==> config.mk <==
export PLATFORM = ihp-sg13g2
export DESIGN_NAME = uart_cmd_tx_flat
export DESIGN_NICKNAME = d
export VERILOG_FILES = /design/src/rtl/uart_cmd_tx_if.sv /design/src/rtl/uart_cmd_tx.sv /design/src/flat_wrapper.sv
export SDC_FILE = /design/constraint.sdc
export NUM_CORES = 1
export LEC_CHECK = 0
export BUFFER_PORTS_ARGS = -buffer_cell sg13g2_buf_4
export CORE_MARGIN = 20
export CORE_UTILIZATION = 40
export CTS_CLUSTER_DIAMETER = 150
export DETAILED_ROUTE_END_ITERATION = 16
export SETUP_SLACK_MARGIN = 0.1
export SLEW_MARGIN = 10
export SYNTH_ARGS = -nofsm -noshare
export SYNTH_HDL_FRONTEND = slang
export SYNTH_SLANG_ARGS = --single-unit
==> constraint.sdc <==
create_clock -name BUS_CLK -period 5 [get_ports BUS_CLK]
set_input_delay 0 -clock BUS_CLK [delete_from_list [all_inputs] [get_ports BUS_CLK]]
set_output_delay 0 -clock BUS_CLK [all_outputs]
set_load 0.005 [all_outputs]
==> src/rtl/uart_cmd_tx_if.sv <==
// Host-side handshake bundle for uart_cmd_tx: request/operands in, status and serial line out.
// The master drives requests; the slave (the serializer) answers with BUSY/DONE/UART_TX.
interface uart_cmd_tx_if #(
  parameter int ADDR_BYTES = 4,
  parameter int SIZE_BYTES = 4
);
  logic                    START;
  logic                    RW;
  logic [8*ADDR_BYTES-1:0] ADDR;
  logic [8*SIZE_BYTES-1:0] SIZE;
  logic                    BUSY;
  logic                    DONE;
  logic                    UART_TX;

  modport master (output START, RW, ADDR, SIZE, input BUSY, DONE, UART_TX);
  modport slave  (input START, RW, ADDR, SIZE, output BUSY, DONE, UART_TX);
endinterface

==> src/rtl/uart_cmd_tx.sv <==
// UART command serializer: one START emits 'a'+addr, 'l'+size, then 'w'/'r', with idle gaps.
// Define UART_CMD_TX_PARITY_EN to append an even-parity bit after data[7] of every frame.
module uart_cmd_tx #(
  parameter int CLKS_PER_BIT = 1,
  parameter int ADDR_BYTES   = 4,
  parameter int SIZE_BYTES   = 4,
  parameter int GAP_BITS     = 40,
  parameter int GUARD_BITS   = 2
) (
  input logic BUS_CLK,
  input logic BUS_RST,
  uart_cmd_tx_if.slave bus
);

`ifdef UART_CMD_TX_PARITY_EN
  localparam int PAR_BITS = 1;
`else
  localparam int PAR_BITS = 0;
`endif
  localparam int FRAME_BITS = 2*GUARD_BITS + 10 + PAR_BITS;
  localparam int MAX_BITS   = (GAP_BITS > FRAME_BITS) ? GAP_BITS : FRAME_BITS;
  localparam int BW         = $clog2(MAX_BITS + 1);
  localparam int DW         = $clog2(CLKS_PER_BIT + 1);
  localparam int DATA_LO    = GUARD_BITS + 1;
  localparam int DATA_HI    = GUARD_BITS + 8;

  if (CLKS_PER_BIT < 1) begin : g_bad_cpb
    $error("uart_cmd_tx: CLKS_PER_BIT must be >= 1");
  end
  if (ADDR_BYTES < 1 || ADDR_BYTES > 8) begin : g_bad_addr
    $error("uart_cmd_tx: ADDR_BYTES must be in 1..8");
  end
  if (SIZE_BYTES < 1 || SIZE_BYTES > 8) begin : g_bad_size
    $error("uart_cmd_tx: SIZE_BYTES must be in 1..8");
  end
  if (GAP_BITS < 1 || GUARD_BITS < 0) begin : g_bad_gap
    $error("uart_cmd_tx: GAP_BITS must be >= 1 and GUARD_BITS >= 0");
  end

  typedef enum logic [3:0] {
    IDLE, GAP0, CMD_A, ADDR_B, GAP1, CMD_L, SIZE_B, GAP2, CMD_OP, GAP3
  } state_t;

  state_t                  state, state_next;
  logic [DW-1:0]           div_cnt;
  logic [BW-1:0]           bit_cnt, bit_next;
  logic [2:0]              idx, idx_next;
  logic [8*ADDR_BYTES-1:0] addr_q;
  logic [8*SIZE_BYTES-1:0] size_q;
  logic                    rw_q;
  logic [7:0]              data_sr;
  logic [7:0]              load_byte;
  logic                    tick, byte_state, next_byte_state, last_bit;
  logic                    shift_en, load_en, tx_d, tx_q, done_q;
`ifdef UART_CMD_TX_PARITY_EN
  logic                    parity_q;
`endif

  assign tick            = (div_cnt == DW'(CLKS_PER_BIT - 1));
  assign byte_state      = state inside {CMD_A, ADDR_B, CMD_L, SIZE_B, CMD_OP};
  assign next_byte_state = state_next inside {CMD_A, ADDR_B, CMD_L, SIZE_B, CMD_OP};
  assign last_bit        = byte_state ? (bit_cnt == BW'(FRAME_BITS - 1))
                                      : (bit_cnt == BW'(GAP_BITS - 1));
  assign shift_en        = tick && byte_state &&
                           (bit_cnt >= BW'(DATA_LO)) && (bit_cnt <= BW'(DATA_HI));
  assign load_en         = tick && last_bit && next_byte_state;

  always_ff @(posedge BUS_CLK or posedge BUS_RST) begin
    if (BUS_RST) state <= IDLE;
    else         state <= state_next;
  end

  always_comb begin
    state_next = state;
    bit_next   = bit_cnt;
    idx_next   = idx;
    case (state)
      IDLE:   if (bus.START) state_next = GAP0;
      GAP0:   if (tick && last_bit) state_next = CMD_A;
      CMD_A:  if (tick && last_bit) state_next = ADDR_B;
      ADDR_B: if (tick && last_bit && idx == 3'(ADDR_BYTES - 1)) state_next = GAP1;
      GAP1:   if (tick && last_bit) state_next = CMD_L;
      CMD_L:  if (tick && last_bit) state_next = SIZE_B;
      SIZE_B: if (tick && last_bit && idx == 3'(SIZE_BYTES - 1)) state_next = GAP2;
      GAP2:   if (tick && last_bit) state_next = CMD_OP;
      CMD_OP: if (tick && last_bit) state_next = GAP3;
      GAP3:   if (tick && last_bit) state_next = IDLE;
      default: state_next = IDLE;
    endcase
    if (state == IDLE) begin
      bit_next = '0;
      idx_next = '0;
    end else if (tick) begin
      bit_next = last_bit ? '0 : bit_cnt + 1'b1;
      if (last_bit && (state == ADDR_B || state == SIZE_B))
        idx_next = (state_next == state) ? idx + 3'd1 : 3'd0;
    end
  end

  // Line level is computed for the upcoming bit so the registered UART_TX lines up with the FSM.
  always_comb begin
    tx_d = 1'b1;
    case (state_next)
      CMD_A:   load_byte = 8'h61;
      ADDR_B:  load_byte = addr_q[{idx_next, 3'b000} +: 8];
      CMD_L:   load_byte = 8'h6C;
      SIZE_B:  load_byte = size_q[{idx_next, 3'b000} +: 8];
      CMD_OP:  load_byte = rw_q ? 8'h72 : 8'h77;
      default: load_byte = 8'h00;
    endcase
    if (next_byte_state) begin
      if (bit_next == BW'(GUARD_BITS))
        tx_d = 1'b0;
      else if (bit_next >= BW'(DATA_LO) && bit_next <= BW'(DATA_HI))
        tx_d = shift_en ? data_sr[1] : data_sr[0];
`ifdef UART_CMD_TX_PARITY_EN
      else if (bit_next == BW'(DATA_HI + 1))
        tx_d = parity_q;
`endif
    end
  end

  always_ff @(posedge BUS_CLK or posedge BUS_RST) begin
    if (BUS_RST) begin
      div_cnt  <= '0;
      bit_cnt  <= '0;
      idx      <= '0;
      addr_q   <= '0;
      size_q   <= '0;
      rw_q     <= 1'b0;
      data_sr  <= '0;
      tx_q     <= 1'b1;
      done_q   <= 1'b0;
`ifdef UART_CMD_TX_PARITY_EN
      parity_q <= 1'b0;
`endif
    end else begin
      div_cnt <= (state == IDLE || tick) ? '0 : div_cnt + 1'b1;
      bit_cnt <= bit_next;
      idx     <= idx_next;
      tx_q    <= tx_d;
      done_q  <= (state == GAP3) && tick && last_bit;
      if (state == IDLE && bus.START) begin
        addr_q <= bus.ADDR;
        size_q <= bus.SIZE;
        rw_q   <= bus.RW;
      end
      if (load_en) begin
        data_sr  <= load_byte;
`ifdef UART_CMD_TX_PARITY_EN
        parity_q <= ^load_byte;
`endif
      end else if (shift_en) begin
        data_sr <= {1'b0, data_sr[7:1]};
      end
    end
  end

  assign bus.BUSY    = (state != IDLE);
  assign bus.DONE    = done_q;
  assign bus.UART_TX = tx_q;

endmodule

==> src/flat_wrapper.sv <==
// flat-port wrapper written by rule: the top's interface ports become plain ports
module uart_cmd_tx_flat 
#(
  parameter int CLKS_PER_BIT = 1,
  parameter int ADDR_BYTES   = 4,
  parameter int SIZE_BYTES   = 4,
  parameter int GAP_BITS     = 40,
  parameter int GUARD_BITS   = 2
)
  (BUS_CLK, BUS_RST, bus_START, bus_RW, bus_ADDR, bus_SIZE, bus_BUSY, bus_DONE, bus_UART_TX);
  uart_cmd_tx_if #(.ADDR_BYTES(ADDR_BYTES), .SIZE_BYTES(SIZE_BYTES)) bus_i ();
  input logic BUS_CLK;
  input logic BUS_RST;
  input wire logic [$bits(bus_i.START)-1:0] bus_START;
  input wire logic [$bits(bus_i.RW)-1:0] bus_RW;
  input wire logic [$bits(bus_i.ADDR)-1:0] bus_ADDR;
  input wire logic [$bits(bus_i.SIZE)-1:0] bus_SIZE;
  output wire logic [$bits(bus_i.BUSY)-1:0] bus_BUSY;
  output wire logic [$bits(bus_i.DONE)-1:0] bus_DONE;
  output wire logic [$bits(bus_i.UART_TX)-1:0] bus_UART_TX;
  assign bus_i.START = bus_START;
  assign bus_i.RW = bus_RW;
  assign bus_i.ADDR = bus_ADDR;
  assign bus_i.SIZE = bus_SIZE;
  assign bus_BUSY = bus_i.BUSY;
  assign bus_DONE = bus_i.DONE;
  assign bus_UART_TX = bus_i.UART_TX;
  uart_cmd_tx #(.CLKS_PER_BIT(CLKS_PER_BIT), .ADDR_BYTES(ADDR_BYTES), .SIZE_BYTES(SIZE_BYTES), .GAP_BITS(GAP_BITS), .GUARD_BITS(GUARD_BITS)) u_core (.BUS_CLK(BUS_CLK), .BUS_RST(BUS_RST), .bus(bus_i));
endmodule
==> results.json, run 1 <==
{
  "crit_arrival_ns": 2.58,
  "clock_sinks": 88,
  "initial_utilization_pct": 41.9,
  "gp_congestion": 0.528,
  "diodes": 0,
  "drv_cap": 0,
  "maxSlewHeadroom_pct": 87.7,
  "synth_seq_cells": 88,
  "syn-num-nets": 470,
  "cts_tree": "done",
  "status": "complete, but fails checks",
  "grt_pass1_wl_microns": 24600,
  "worstReg2RegStart": "u_core.bit_cnt[0]",
  "wl_metal4_microns": 374,
  "p_per_area_nw_per_um2": 261,
  "ir_drop_uv": 5250,
  "synth_ff_type": "dfrbpq_1",
  "drv_slew": 0,
  "drive_gt1_share_pct": 19.2,
  "gr-total-overflow": 0,
  "synthesis.area_sq_um": 8530,
  "ant_nets": 0,
  "ios": 71,
  "antenna_found_initial": 0,
  "clkPwrFrac_pct": 23.8,
  "wl_per_cell_microns": 27.7,
  "p_int_w": 0.00232,
  "drtIter0Drc": 169,
  "total_power_w": 0.00294,
  "cts.repair.resized": 0,
  "cts_inserted_buffers": 17,
  "htree_levels": 4,
  "wl_metal2_microns": 8660,
  "portBuffers": 70,
  "finalCriticalPeriod_ns": 2.41,
  "tap_cells": 0,
  "metal3WireLength_microns": 6720,
  "syn_inst": 402,
  "startpoint_type": "flip-flop",
  "ys_seq_area_share_pct": 50.5,
  "p_leak_nw": 675,
  "clkTransAtPathRegs_ns": 0.03,
  "postCtsSetupRepairBufs": 0,
  "worst_pin_slew_ns": 0.310,
  "swShare_pct": 20.9,
  "yosys_warnings": 1,
  "max_freq_ghz": 0.415,
  "comb_power_share_pct": 24.2,
  "drv_fanout": 1,
  "viasPerCell": 6.14,
  "dr.pass1.iters": 4,
  "die_y_microns": 186,
  "grt_pass1_vias": 3720,
  "setup_viol": 0,
  "synth_cell_types": 41,
  "drt_wl_total_microns": 15800,
  "holdCritPathClass": "input port to async pin",
  "worstPathMaxFanout": 8,
  "grt_max_degree": 17,
  "p_sw_w": 0.000615,
  "end_kind": "flip-flop",
  "areaGrowthSynthToFinish_pct": 31.8,
  "setup_tns_ns": 0,
  "track_usage_pct": 6.27,
  "postCtsHoldBufs": 65,
  "root_buffer": "buf_8",
  "hold_viol": 0,
  "syn_area_per_cell_sq_um": 21.2,
  "rows": 37,
  "r2r-end": "u_core.data_sr[5]",
  "die_area_sq_um": 34600,
  "rsz0062_at_grt": "no",
  "p_seq_share_pct": 52.0,
  "r2r_setup_slack_ns": 2.59,
  "vias": 3490,
  "seqCellArea_sq_um": 4310,
  "final_util_pct": 55.3,
  "rr_worst_depth": 9,
  "finalCritPeriodShare_pct": 48.2,
  "highest_layer": "Metal5",
  "final_nets": 630,
  "nFillCells": 1027,
  "fin_worst_skew_ns": 0.00687,
  "clk_path_buf_depth": 2,
  "die_w_microns": 186,
  "hpwl_microns": 12000,
  "multiInputGateArea_sq_um": 3740,
  "final_cell_mix": "mux2_1, dfrbpq_1, buf_4",
  "core_area_sq_um": 20300,
  "violations": "fanout limit",
  "drc": 0,
  "cp.required_ns": 5.17,
  "insertion_delay_ns": 0.29,
  "worstSetupPathType": "flip-flop to flip-flop"
}
==> state kept, by name, indices dropped and copies added, names as in the netlist <==
name                count
u_core.data_sr          8
u_core.addr_q          32
u_core.bus.UART_TX      1
u_core.size_q          32
u_core.bit_cnt          6
u_core.rw_q             1
u_core.idx              3
u_core.bus.DONE         1
u_core.state            4
==> cell usage after synthesis (2+ instances only) <==
cell       n  area (sq um)
dfrbpq_1  88          4310
mux2_1    88          1600
nor2_1    25           181
o21ai_1   17           154
nand3_1   15           136
nand2_1   14           102
a21oi_1   12           109
inv_1     11          59.9
and2_1    10          90.7
buf_1     10          72.6
mux4_1     8           305
buf_8      7           165
a221oi_1   6          87.1
a22oi_1    6          65.1
and3_1     6          76.2
buf_4      6          87.1
nand3b_1   6          76.2
or2_1      6          54.4
or4_1      6          87.1
xnor2_1    6          87.1
a21o_1     5          63.5
a21oi_2    5          72.6
nand2b_1   5          45.4
nand4_1    4          43.5
nor2_2     4          43.5
buf_2      3          27.2
nor3_2     3          49.0
nor4_1     3          32.7
inv_2      2          14.5
nor2b_1    2          18.1
nor3_1     2          18.1
nor4_2     2          43.5
==> worst max-delay path by stage <==
stage | slack, ns | end | cells after the start | startpoint
6_report | 2.59 | u_core.data_sr[5] | 9 | u_core.bit_cnt[0]
5_1_grt | 2.39 | u_core.data_sr[5] | 9 | u_core.bit_cnt[0]
4_1_cts | 2.57 | u_core.data_sr[5] | 9 | u_core.bit_cnt[0]
3_5_place_dp | 2.57 | u_core.data_sr[5] | 9 | u_core.bit_cnt[0]
3_3_place_gp | 2.67 | u_core.data_sr[5] | 9 | u_core.bit_cnt[0]
2_1_floorplan | 3.27 | u_core.addr_q[0] | 1 | BUS_RST
==> layout make-up <==
cell class,instances,area share [%]
flip-flops and latches,88,38.3
multi-input cells,273,33.2
repair buffers,168,20.6
clock buffers,17,6.66
inverters,14,0.758
clock inverters,8,0.387
==> power by group through the flow <==
stage | combinational, W | sequential, W | clock, W
after floorplan | 0.000613 | 0.00148 | 0
after global placement | 0.000669 | 0.00154 | 0
after detailed placement | 0.000675 | 0.00154 | 0
after CTS | 0.000711 | 0.00153 | 0.000707
after global routing | 0.000776 | 0.00156 | 0.000732
final | 0.000711 | 0.00153 | 0.000699
==> per-stage QoR <==
step,hold slack (ns),worst slack (ns),std cells,cell area [sq um]
5_1_grt,0.0448,2.39,568,11200
6_report,0.0386,2.59,568,11200
2_1_floorplan,0.131,3.27,402,8530
3_3_place_gp,0.196,2.67,478,9390
4_1_cts,0.0346,2.57,568,11200
3_5_place_dp,0.195,2.57,478,9390
==> layer usage <==
metal / up-vias / track usage [%]
Metal5: - / 0
Metal4: 2 / 0
Metal3: 62 / 9.69
Metal2: 1571 / 16.1
Metal1: 1855 / -
==> kinds of logic after synthesis <==
family	Yosys count	share of synthesized area (%)
XOR/XNOR	7	1.19
AND/OR/NAND/NOR	118	13.6
flip-flops	88	50.5
AO/OA/AOI/OAI	51	6.46
multiplexers	97	22.5
buffers and inverters	41	5.66
==> critical path, cell delays in order, from the launching register on <==
cell	delay, ns
dfrbpq_1	0.26
nand3b_1	0.31
nor3_2	0.22
a21oi_1	0.11
a21oi_1	0.22
buf_1	0.33
buf_1	0.34
mux2_1	0.23
and2_1	0.08
or4_1	0.19
Power figures use the tool's default switching activity.
==> run 2, diff against run 1 <==
ABC_AREA = 1   (was default)
clock period = 2.5 ns   (was 5 ns; I/O delays follow)
==> results.json, run 2 <==
{
  "yosys.area.top_type": "dfrbpq_1",
  "synth_top_area_share_pct": 50.2,
  "drt_wl_total_microns": 17400,
  "viasPerCell": 5.50,
  "ios": 71,
  "fin_worst_skew_ns": 0.00956,
  "yosysMostFrequentCell": "dfrbpq_1",
  "synth-compound-area-share_pct": 11.3,
  "core_area_sq_um": 21000,
  "syn_inst": 573,
  "final_common_cell": "dfrbpq_1",
  "finalCritPeriodShare_pct": 91.0,
  "ys_seq_area_share_pct": 50.2,
  "drtIter0Drc": 229,
  "drv_slew": 0,
  "rr_worst_depth": 26,
  "cpMostUsedCell": "nand2_2",
  "diodes": 0,
  "ant_nets": 0,
  "r2r_setup_slack_ns": 0.23,
  "syn-num-nets": 641,
  "startpoint_type": "flip-flop",
  "vias": 4284,
  "track_usage_pct": 6.89,
  "seqCellArea_sq_um": 4320,
  "die_y_microns": 187,
  "clock_sinks": 88,
  "root_buffer": "buf_8",
  "violations": "fanout limit",
  "place_worst_setup_slack_ns": 0.110,
  "clk_path_buf_depth": 2,
  "insertion_delay_ns": 0.30,
  "cp.required_ns": 2.67,
  "rsz0062_at_grt": "no",
  "grt_pass1_vias": 4388,
  "yosys-mux-area-fraction_pct": 4.65,
  "worstSetupPathType": "flip-flop to flip-flop",
  "final_nets": 841,
  "drc": 0,
  "areaGrowthSynthToFinish_pct": 37.7,
  "clkTransAtPathRegs_ns": 0.03,
  "yosys.area_share.simple_pct": 24.2,
  "hpwl_microns": 13300,
  "max_freq_ghz": 0.440,
  "crit_family": "simple AND/OR/NAND/NOR gates",
  "synth_cell_types": 29,
  "yosys-top-cells-area": "dfrbpq_1, nand2_1, a21oi_1",
  "cts_tree": "done",
  "holdCritPathClass": "input port to async pin",
  "p_per_area_nw_per_um2": 282,
  "p_leak_nw": 673,
  "synth_comb_area_leader": "simple AND/OR/NAND/NOR gates",
  "synth-xor-area-share_pct": 0.338,
  "tap_cells": 0,
  "gp_congestion": 0.530,
  "die_w_microns": 187,
  "stdcell_area_sq_um": 11800,
  "rows": 38,
  "die_area_sq_um": 34800,
  "syn_area_per_cell_sq_um": 15.0,
  "synthesis.area_sq_um": 8590,
  "portBuffers": 70,
  "setup_tns_ns": 0,
  "worst-path-buf-inv": 4,
  "setup_slack_ns": 0.226,
  "worst_pin_slew_ns": 0.390,
  "grt_pass1_wl_microns": 27500,
  "synth_commonest_cells": "dfrbpq_1, nand2_1, inv_1, nor2_1, a21oi_1",
  "setup_viol": 0,
  "cpPeakStageDelay_ns": 0.19,
  "drive_gt1_share_pct": 20.2,
  "crit_arrival_ns": 2.44,
  "nFillCells": 1107,
  "hold_viol": 0,
  "initial_utilization_pct": 41.0,
  "crit_cells": 26,
  "synth_seq_cells": 88,
  "end_kind": "flip-flop",
  "placed_area_sq_um": 9650,
  "antenna_found_initial": 0,
  "critical_path.slowest_cell": "dfrbpq_2",
  "drv_cap": 0,
  "finalCriticalPeriod_ns": 2.27,
  "dr.pass1.iters": 4,
  "hold_ws_ns": 0.0255,
  "htree_levels": 4,
  "yosys_warnings": 1,
  "ir_drop_uv": 20900,
  "drv_fanout": 1,
  "reg_top3": "u_core.addr_q: 32 flops, u_core.size_q: 32 flops, u_core.data_sr: 8 flops",
  "maxSlewHeadroom_pct": 84.5,
  "place_inst": 667,
  "wl_per_cell_microns": 22.3,
  "cts_inserted_buffers": 17,
  "final_cell_mix": "dfrbpq_1, inv_1, nand2_1",
  "grt_max_degree": 17,
  "gr-total-overflow": 0,
  "synth_ff_type": "dfrbpq_1",
  "fin_cells": 779,
  "worstPathMaxFanout": 8,
  "multiInputGateArea_sq_um": 3520,
  "status": "complete, but fails checks"
}
## run 2: cell count changes in the layout (fill, tap and decap cells not counted), sizes merged, moves of 10 or more
cell   change
nand3     +29
inv       +67
o21ai     +10
a21oi     +56
nand2     +85
nor2      +49
mux2      -67
buf       +40
## run 2: power breakdown
part | total [W] | internal (W) | switching [W]
sequential | 0.00179 | 0.00179 | 0
combinational | 0.000146 | 0.000106 | 0.0000395
clock | 0.00140 | 0.000966 | 0.000433
total | 0.00334 | 0.00287 | 0.000473
## run 2: per-layer routing
metal | track usage (%) | routed length (microns) | vias to the layer above
Metal5 | 0 | 0 | -
Metal4 | 0 | 657 | 0
Metal1 | - | - | 2305
Metal3 | 10.0 | 6920 | 82
Metal2 | 18.5 | 9770 | 1897
## run 2: cell families (layout without fill, tap and decap cells)
family | count (synthesis) | in the layout
multiplexers | 22 | 22
AO/OA/AOI/OAI | 100 | 100
AND/OR/NAND/NOR | 253 | 253
buffers and inverters | 108 | 314
XOR/XNOR | 2 | 2
flip-flops | 88 | 88
## run 2: worst reg2reg max path, stage delays in order, from the launching register on
cell and delay (ns):
dfrbpq_2 0.19, nor2_2 0.12, inv_2 0.05, nor2_2 0.09, nor2_2 0.08, nand2_2 0.05, nand3_1 0.08, nand2_2 0.06
nand2_2 0.11, buf_8 0.11, nand2b_1 0.04, o21ai_1 0.08, nor2_2 0.08, nand2_2 0.07, nand2_2 0.03, nand3_1 0.09
nand2_2 0.07, nand2_2 0.12, buf_8 0.13, buf_4 0.09, a21oi_2 0.06, o21ai_1 0.08, nand2_1 0.06, nand2_1 0.05
nand2_1 0.06, nand2_2 0.05, a21oi_2 0.06
## run 2: area by class of cell
class	count	area share, %
inverters	81	4.02
clock buffers	17	6.33
clock inverters	8	0.368
multi-input cells	377	29.8
repair buffers	208	23.0
flip-flops and latches	88	36.5
## run 2: timing repair
action / in CTS / in global routing
setup endpoints to repair: 0 / 8
setup buffers: 0 / 22
endpoints found under the hold margin: 65 / 0
gates resized for setup: 0 / 38
hold buffers: 65 / 0
## run 2: path summary, 6_finish.rpt
kind / start / endpoint
max: u_core.state[3] / u_core.data_sr[5]
min: BUS_RST / u_core.bus.UART_TX
max reg2reg: u_core.state[3] / u_core.data_sr[5]
min reg2reg: u_core.addr_q[26] / u_core.addr_q[26]
max in group asynchronous: BUS_RST / u_core.addr_q[23]
min in group BUS_CLK: bus_START / u_core.size_q[16]
## run 2: metrics by stage
| step | util (%) | power, W |
|---|---|---|
| after floorplan | - | 0.00183 |
| after global placement | 46.0 | 0.00189 |
| after detailed placement | 46.0 | 0.00189 |
| after CTS | 54.9 | 0.00336 |
| after global routing | 56.4 | 0.00342 |
| final | 56.4 | 0.00334 |
==> run 3, diff against run 2 <==
clock period = 2.35 ns   (was 2.5 ns; I/O delays follow)
==> results.json, run 3 (synthesized netlist as in run 2, its figures left out) <==
{
  "rsz0062_at_grt": "yes",
  "grt_pass1_vias": 4444,
  "drv_cap": 0,
  "initial_utilization_pct": 41.0,
  "hold_ws_ns": -0.0197,
  "status": "complete, but fails checks",
  "p_per_area_nw_per_um2": 296,
  "vias": 4450,
  "tap_cells": 0,
  "gr-total-overflow": 0,
  "wl_per_cell_microns": 22.6,
  "cp.required_ns": 2.52,
  "fin_cells": 803,
  "cpPeakStageDelay_ns": 0.20,
  "rows": 38,
  "drive_gt1_share_pct": 20.3,
  "die_y_microns": 187,
  "drv_slew": 0,
  "clkTransAtPathRegs_ns": 0.03,
  "placed_area_sq_um": 9730,
  "cts_inserted_buffers": 17,
  "violations": "hold timing, fanout limit",
  "p_leak_nw": 659,
  "place_inst": 668,
  "drtIter0Drc": 231,
  "portBuffers": 70,
  "cts_tree": "done",
  "die_w_microns": 187,
  "reg_top3": "u_core.addr_q: 32 flops, u_core.size_q: 32 flops, u_core.data_sr: 8 flops",
  "ios": 71,
  "final_cell_mix": "nand2_1, dfrbpq_1, inv_1",
  "maxSlewHeadroom_pct": 84.7,
  "fin_worst_skew_ns": 0.0169,
  "clock_sinks": 88,
  "final_nets": 865,
  "core_area_sq_um": 21000,
  "hold_viol": 1,
  "diodes": 0,
  "grt_pass1_wl_microns": 27900,
  "grt_max_degree": 17,
  "setup_viol": 0,
  "insertion_delay_ns": 0.31,
  "track_usage_pct": 7.04,
  "htree_levels": 4,
  "crit_family": "simple AND/OR/NAND/NOR gates",
  "holdCritPathClass": "input port to flip-flop",
  "worstPathMaxFanout": 7,
  "clk_path_buf_depth": 2,
  "worstSetupPathType": "flip-flop to flip-flop",
  "areaGrowthSynthToFinish_pct": 40.2,
  "viasPerCell": 5.54,
  "seqCellArea_sq_um": 4320,
  "hpwl_microns": 13000,
  "end_kind": "flip-flop",
  "drc": 0,
  "drt_wl_total_microns": 18200,
  "startpoint_type": "flip-flop",
  "cpMostUsedCell": "nand2_1",
  "finalCritPeriodShare_pct": 95.3,
  "ir_drop_uv": 5040,
  "gp_congestion": 0.527,
  "worst_pin_slew_ns": 0.383,
  "drv_fanout": 1,
  "die_area_sq_um": 34800,
  "crit_arrival_ns": 2.41,
  "antenna_found_initial": 0,
  "finalCriticalPeriod_ns": 2.24,
  "ant_nets": 0,
  "crit_chain": "nor2_2 > inv_2 > nor2_2 > nor2_2 > buf_1 > buf_1 > buf_1 > buf_1 > buf_1 > buf_1 > nor2_1 > nand2_1 > o21ai_1 > a21oi_2 > inv_4 > buf_2 > nand3_1 > nand2_1 > nand2_1 > nand2_1 > nand2_1 > nand2_1 > nand2_1 > nand2_1",
  "dr.pass1.iters": 4,
  "stdcell_area_sq_um": 12000,
  "multiInputGateArea_sq_um": 3520,
  "root_buffer": "buf_8",
  "worst-path-buf-inv": 9,
  "max_freq_ghz": 0.446,
  "critical_path.slowest_cell": "dfrbpq_2",
  "nFillCells": 1115
}
-- run 3: cell types whose count changed in the layout (fill, tap and decap cells not counted), moves of 2 or more --
cell / before / now
a21oi_1: 60 / 56
a21oi_2: 13 / 17
buf_1: 62 / 77
buf_2: 2 / 10
buf_8: 6 / 8
nand2_1: 78 / 84
nand2_2: 22 / 16
-- run 3: worst register-to-register path, stage delays in order (launching register included) --
cell,delay (ns)
dfrbpq_2,0.20
nor2_2,0.12
inv_2,0.05
nor2_2,0.08
nor2_2,0.07
buf_1,0.07
buf_1,0.07
buf_1,0.07
buf_1,0.07
buf_1,0.07
buf_1,0.07
nor2_1,0.12
nand2_1,0.14
o21ai_1,0.18
a21oi_2,0.11
inv_4,0.05
buf_2,0.12
nand3_1,0.10
nand2_1,0.06
nand2_1,0.06
nand2_1,0.05
nand2_1,0.06
nand2_1,0.04
nand2_1,0.05
nand2_1,0.04
-- run 3: cell type report --
type | instances | share of cell area, %
Sequential cell | 88 | 35.9
Clock buffer | 17 | 6.22
Timing Repair Buffer | 232 | 24.4
Inverter | 81 | 3.93
Multi-Input combinational cell | 377 | 29.2
Clock inverter | 8 | 0.362
-- run 3: where the power goes --
| group | internal (W) | switching, W | total, W |
|---|---|---|---|
| clock network | 0.00103 | 0.000473 | 0.00150 |
| logic | 0.000113 | 0.0000427 | 0.000156 |
| registers | 0.00191 | 0 | 0.00191 |
-- run 3: stage by stage --
stage	total power (W)	setup TNS (ns)	utilization [%]	setup WS, ns
global route	0.00365	-0.605	57.5	-0.111
detailed placement	0.00201	0	46.4	0.0416
floorplan	0.00194	0	-	0.414
finish	0.00357	0	57.5	0.110
global placement	0.00201	0	46.4	0.111
CTS	0.00359	0	55.4	0.102
-- run 3: path summary, 6_finish.rpt --
path / depth (start not counted) / from / endpoint / slack, ns
worst max-delay path: 24 / u_core.state[2] / u_core.data_sr[1] / 0.11
worst min-delay path: 4 / bus_START / u_core.size_q[16] / -0.02
worst max register to register: 24 / u_core.state[2] / u_core.data_sr[1] / 0.11
worst min register to register: 2 / u_core.size_q[19] / u_core.size_q[19] / 0.29
max in group asynchronous: 5 / BUS_RST / u_core.addr_q[14] / 1.58
min in group asynchronous: 2 / BUS_RST / u_core.bit_cnt[1] / 0.03
-- run 3: per-layer routing --
metal	global-route usage [%]	vias to the layer above	routed length (microns)
Metal5	0	-	0
Metal4	0.0392	0	662
Metal3	10.1	114	7170
Metal2	19.1	1980	10300
Metal1	-	2356	-
-- run 3: repair_timing --
| action | CTS | global route |
|---|---|---|
| gates resized for setup | 4 | 30 |
| hold endpoints to repair | 65 | 0 |
| setup buffers | 2 | 43 |
| hold buffers | 65 | 0 |
| pin swaps | 1 | 15 |
| endpoints found under the setup margin | 8 | 8 |
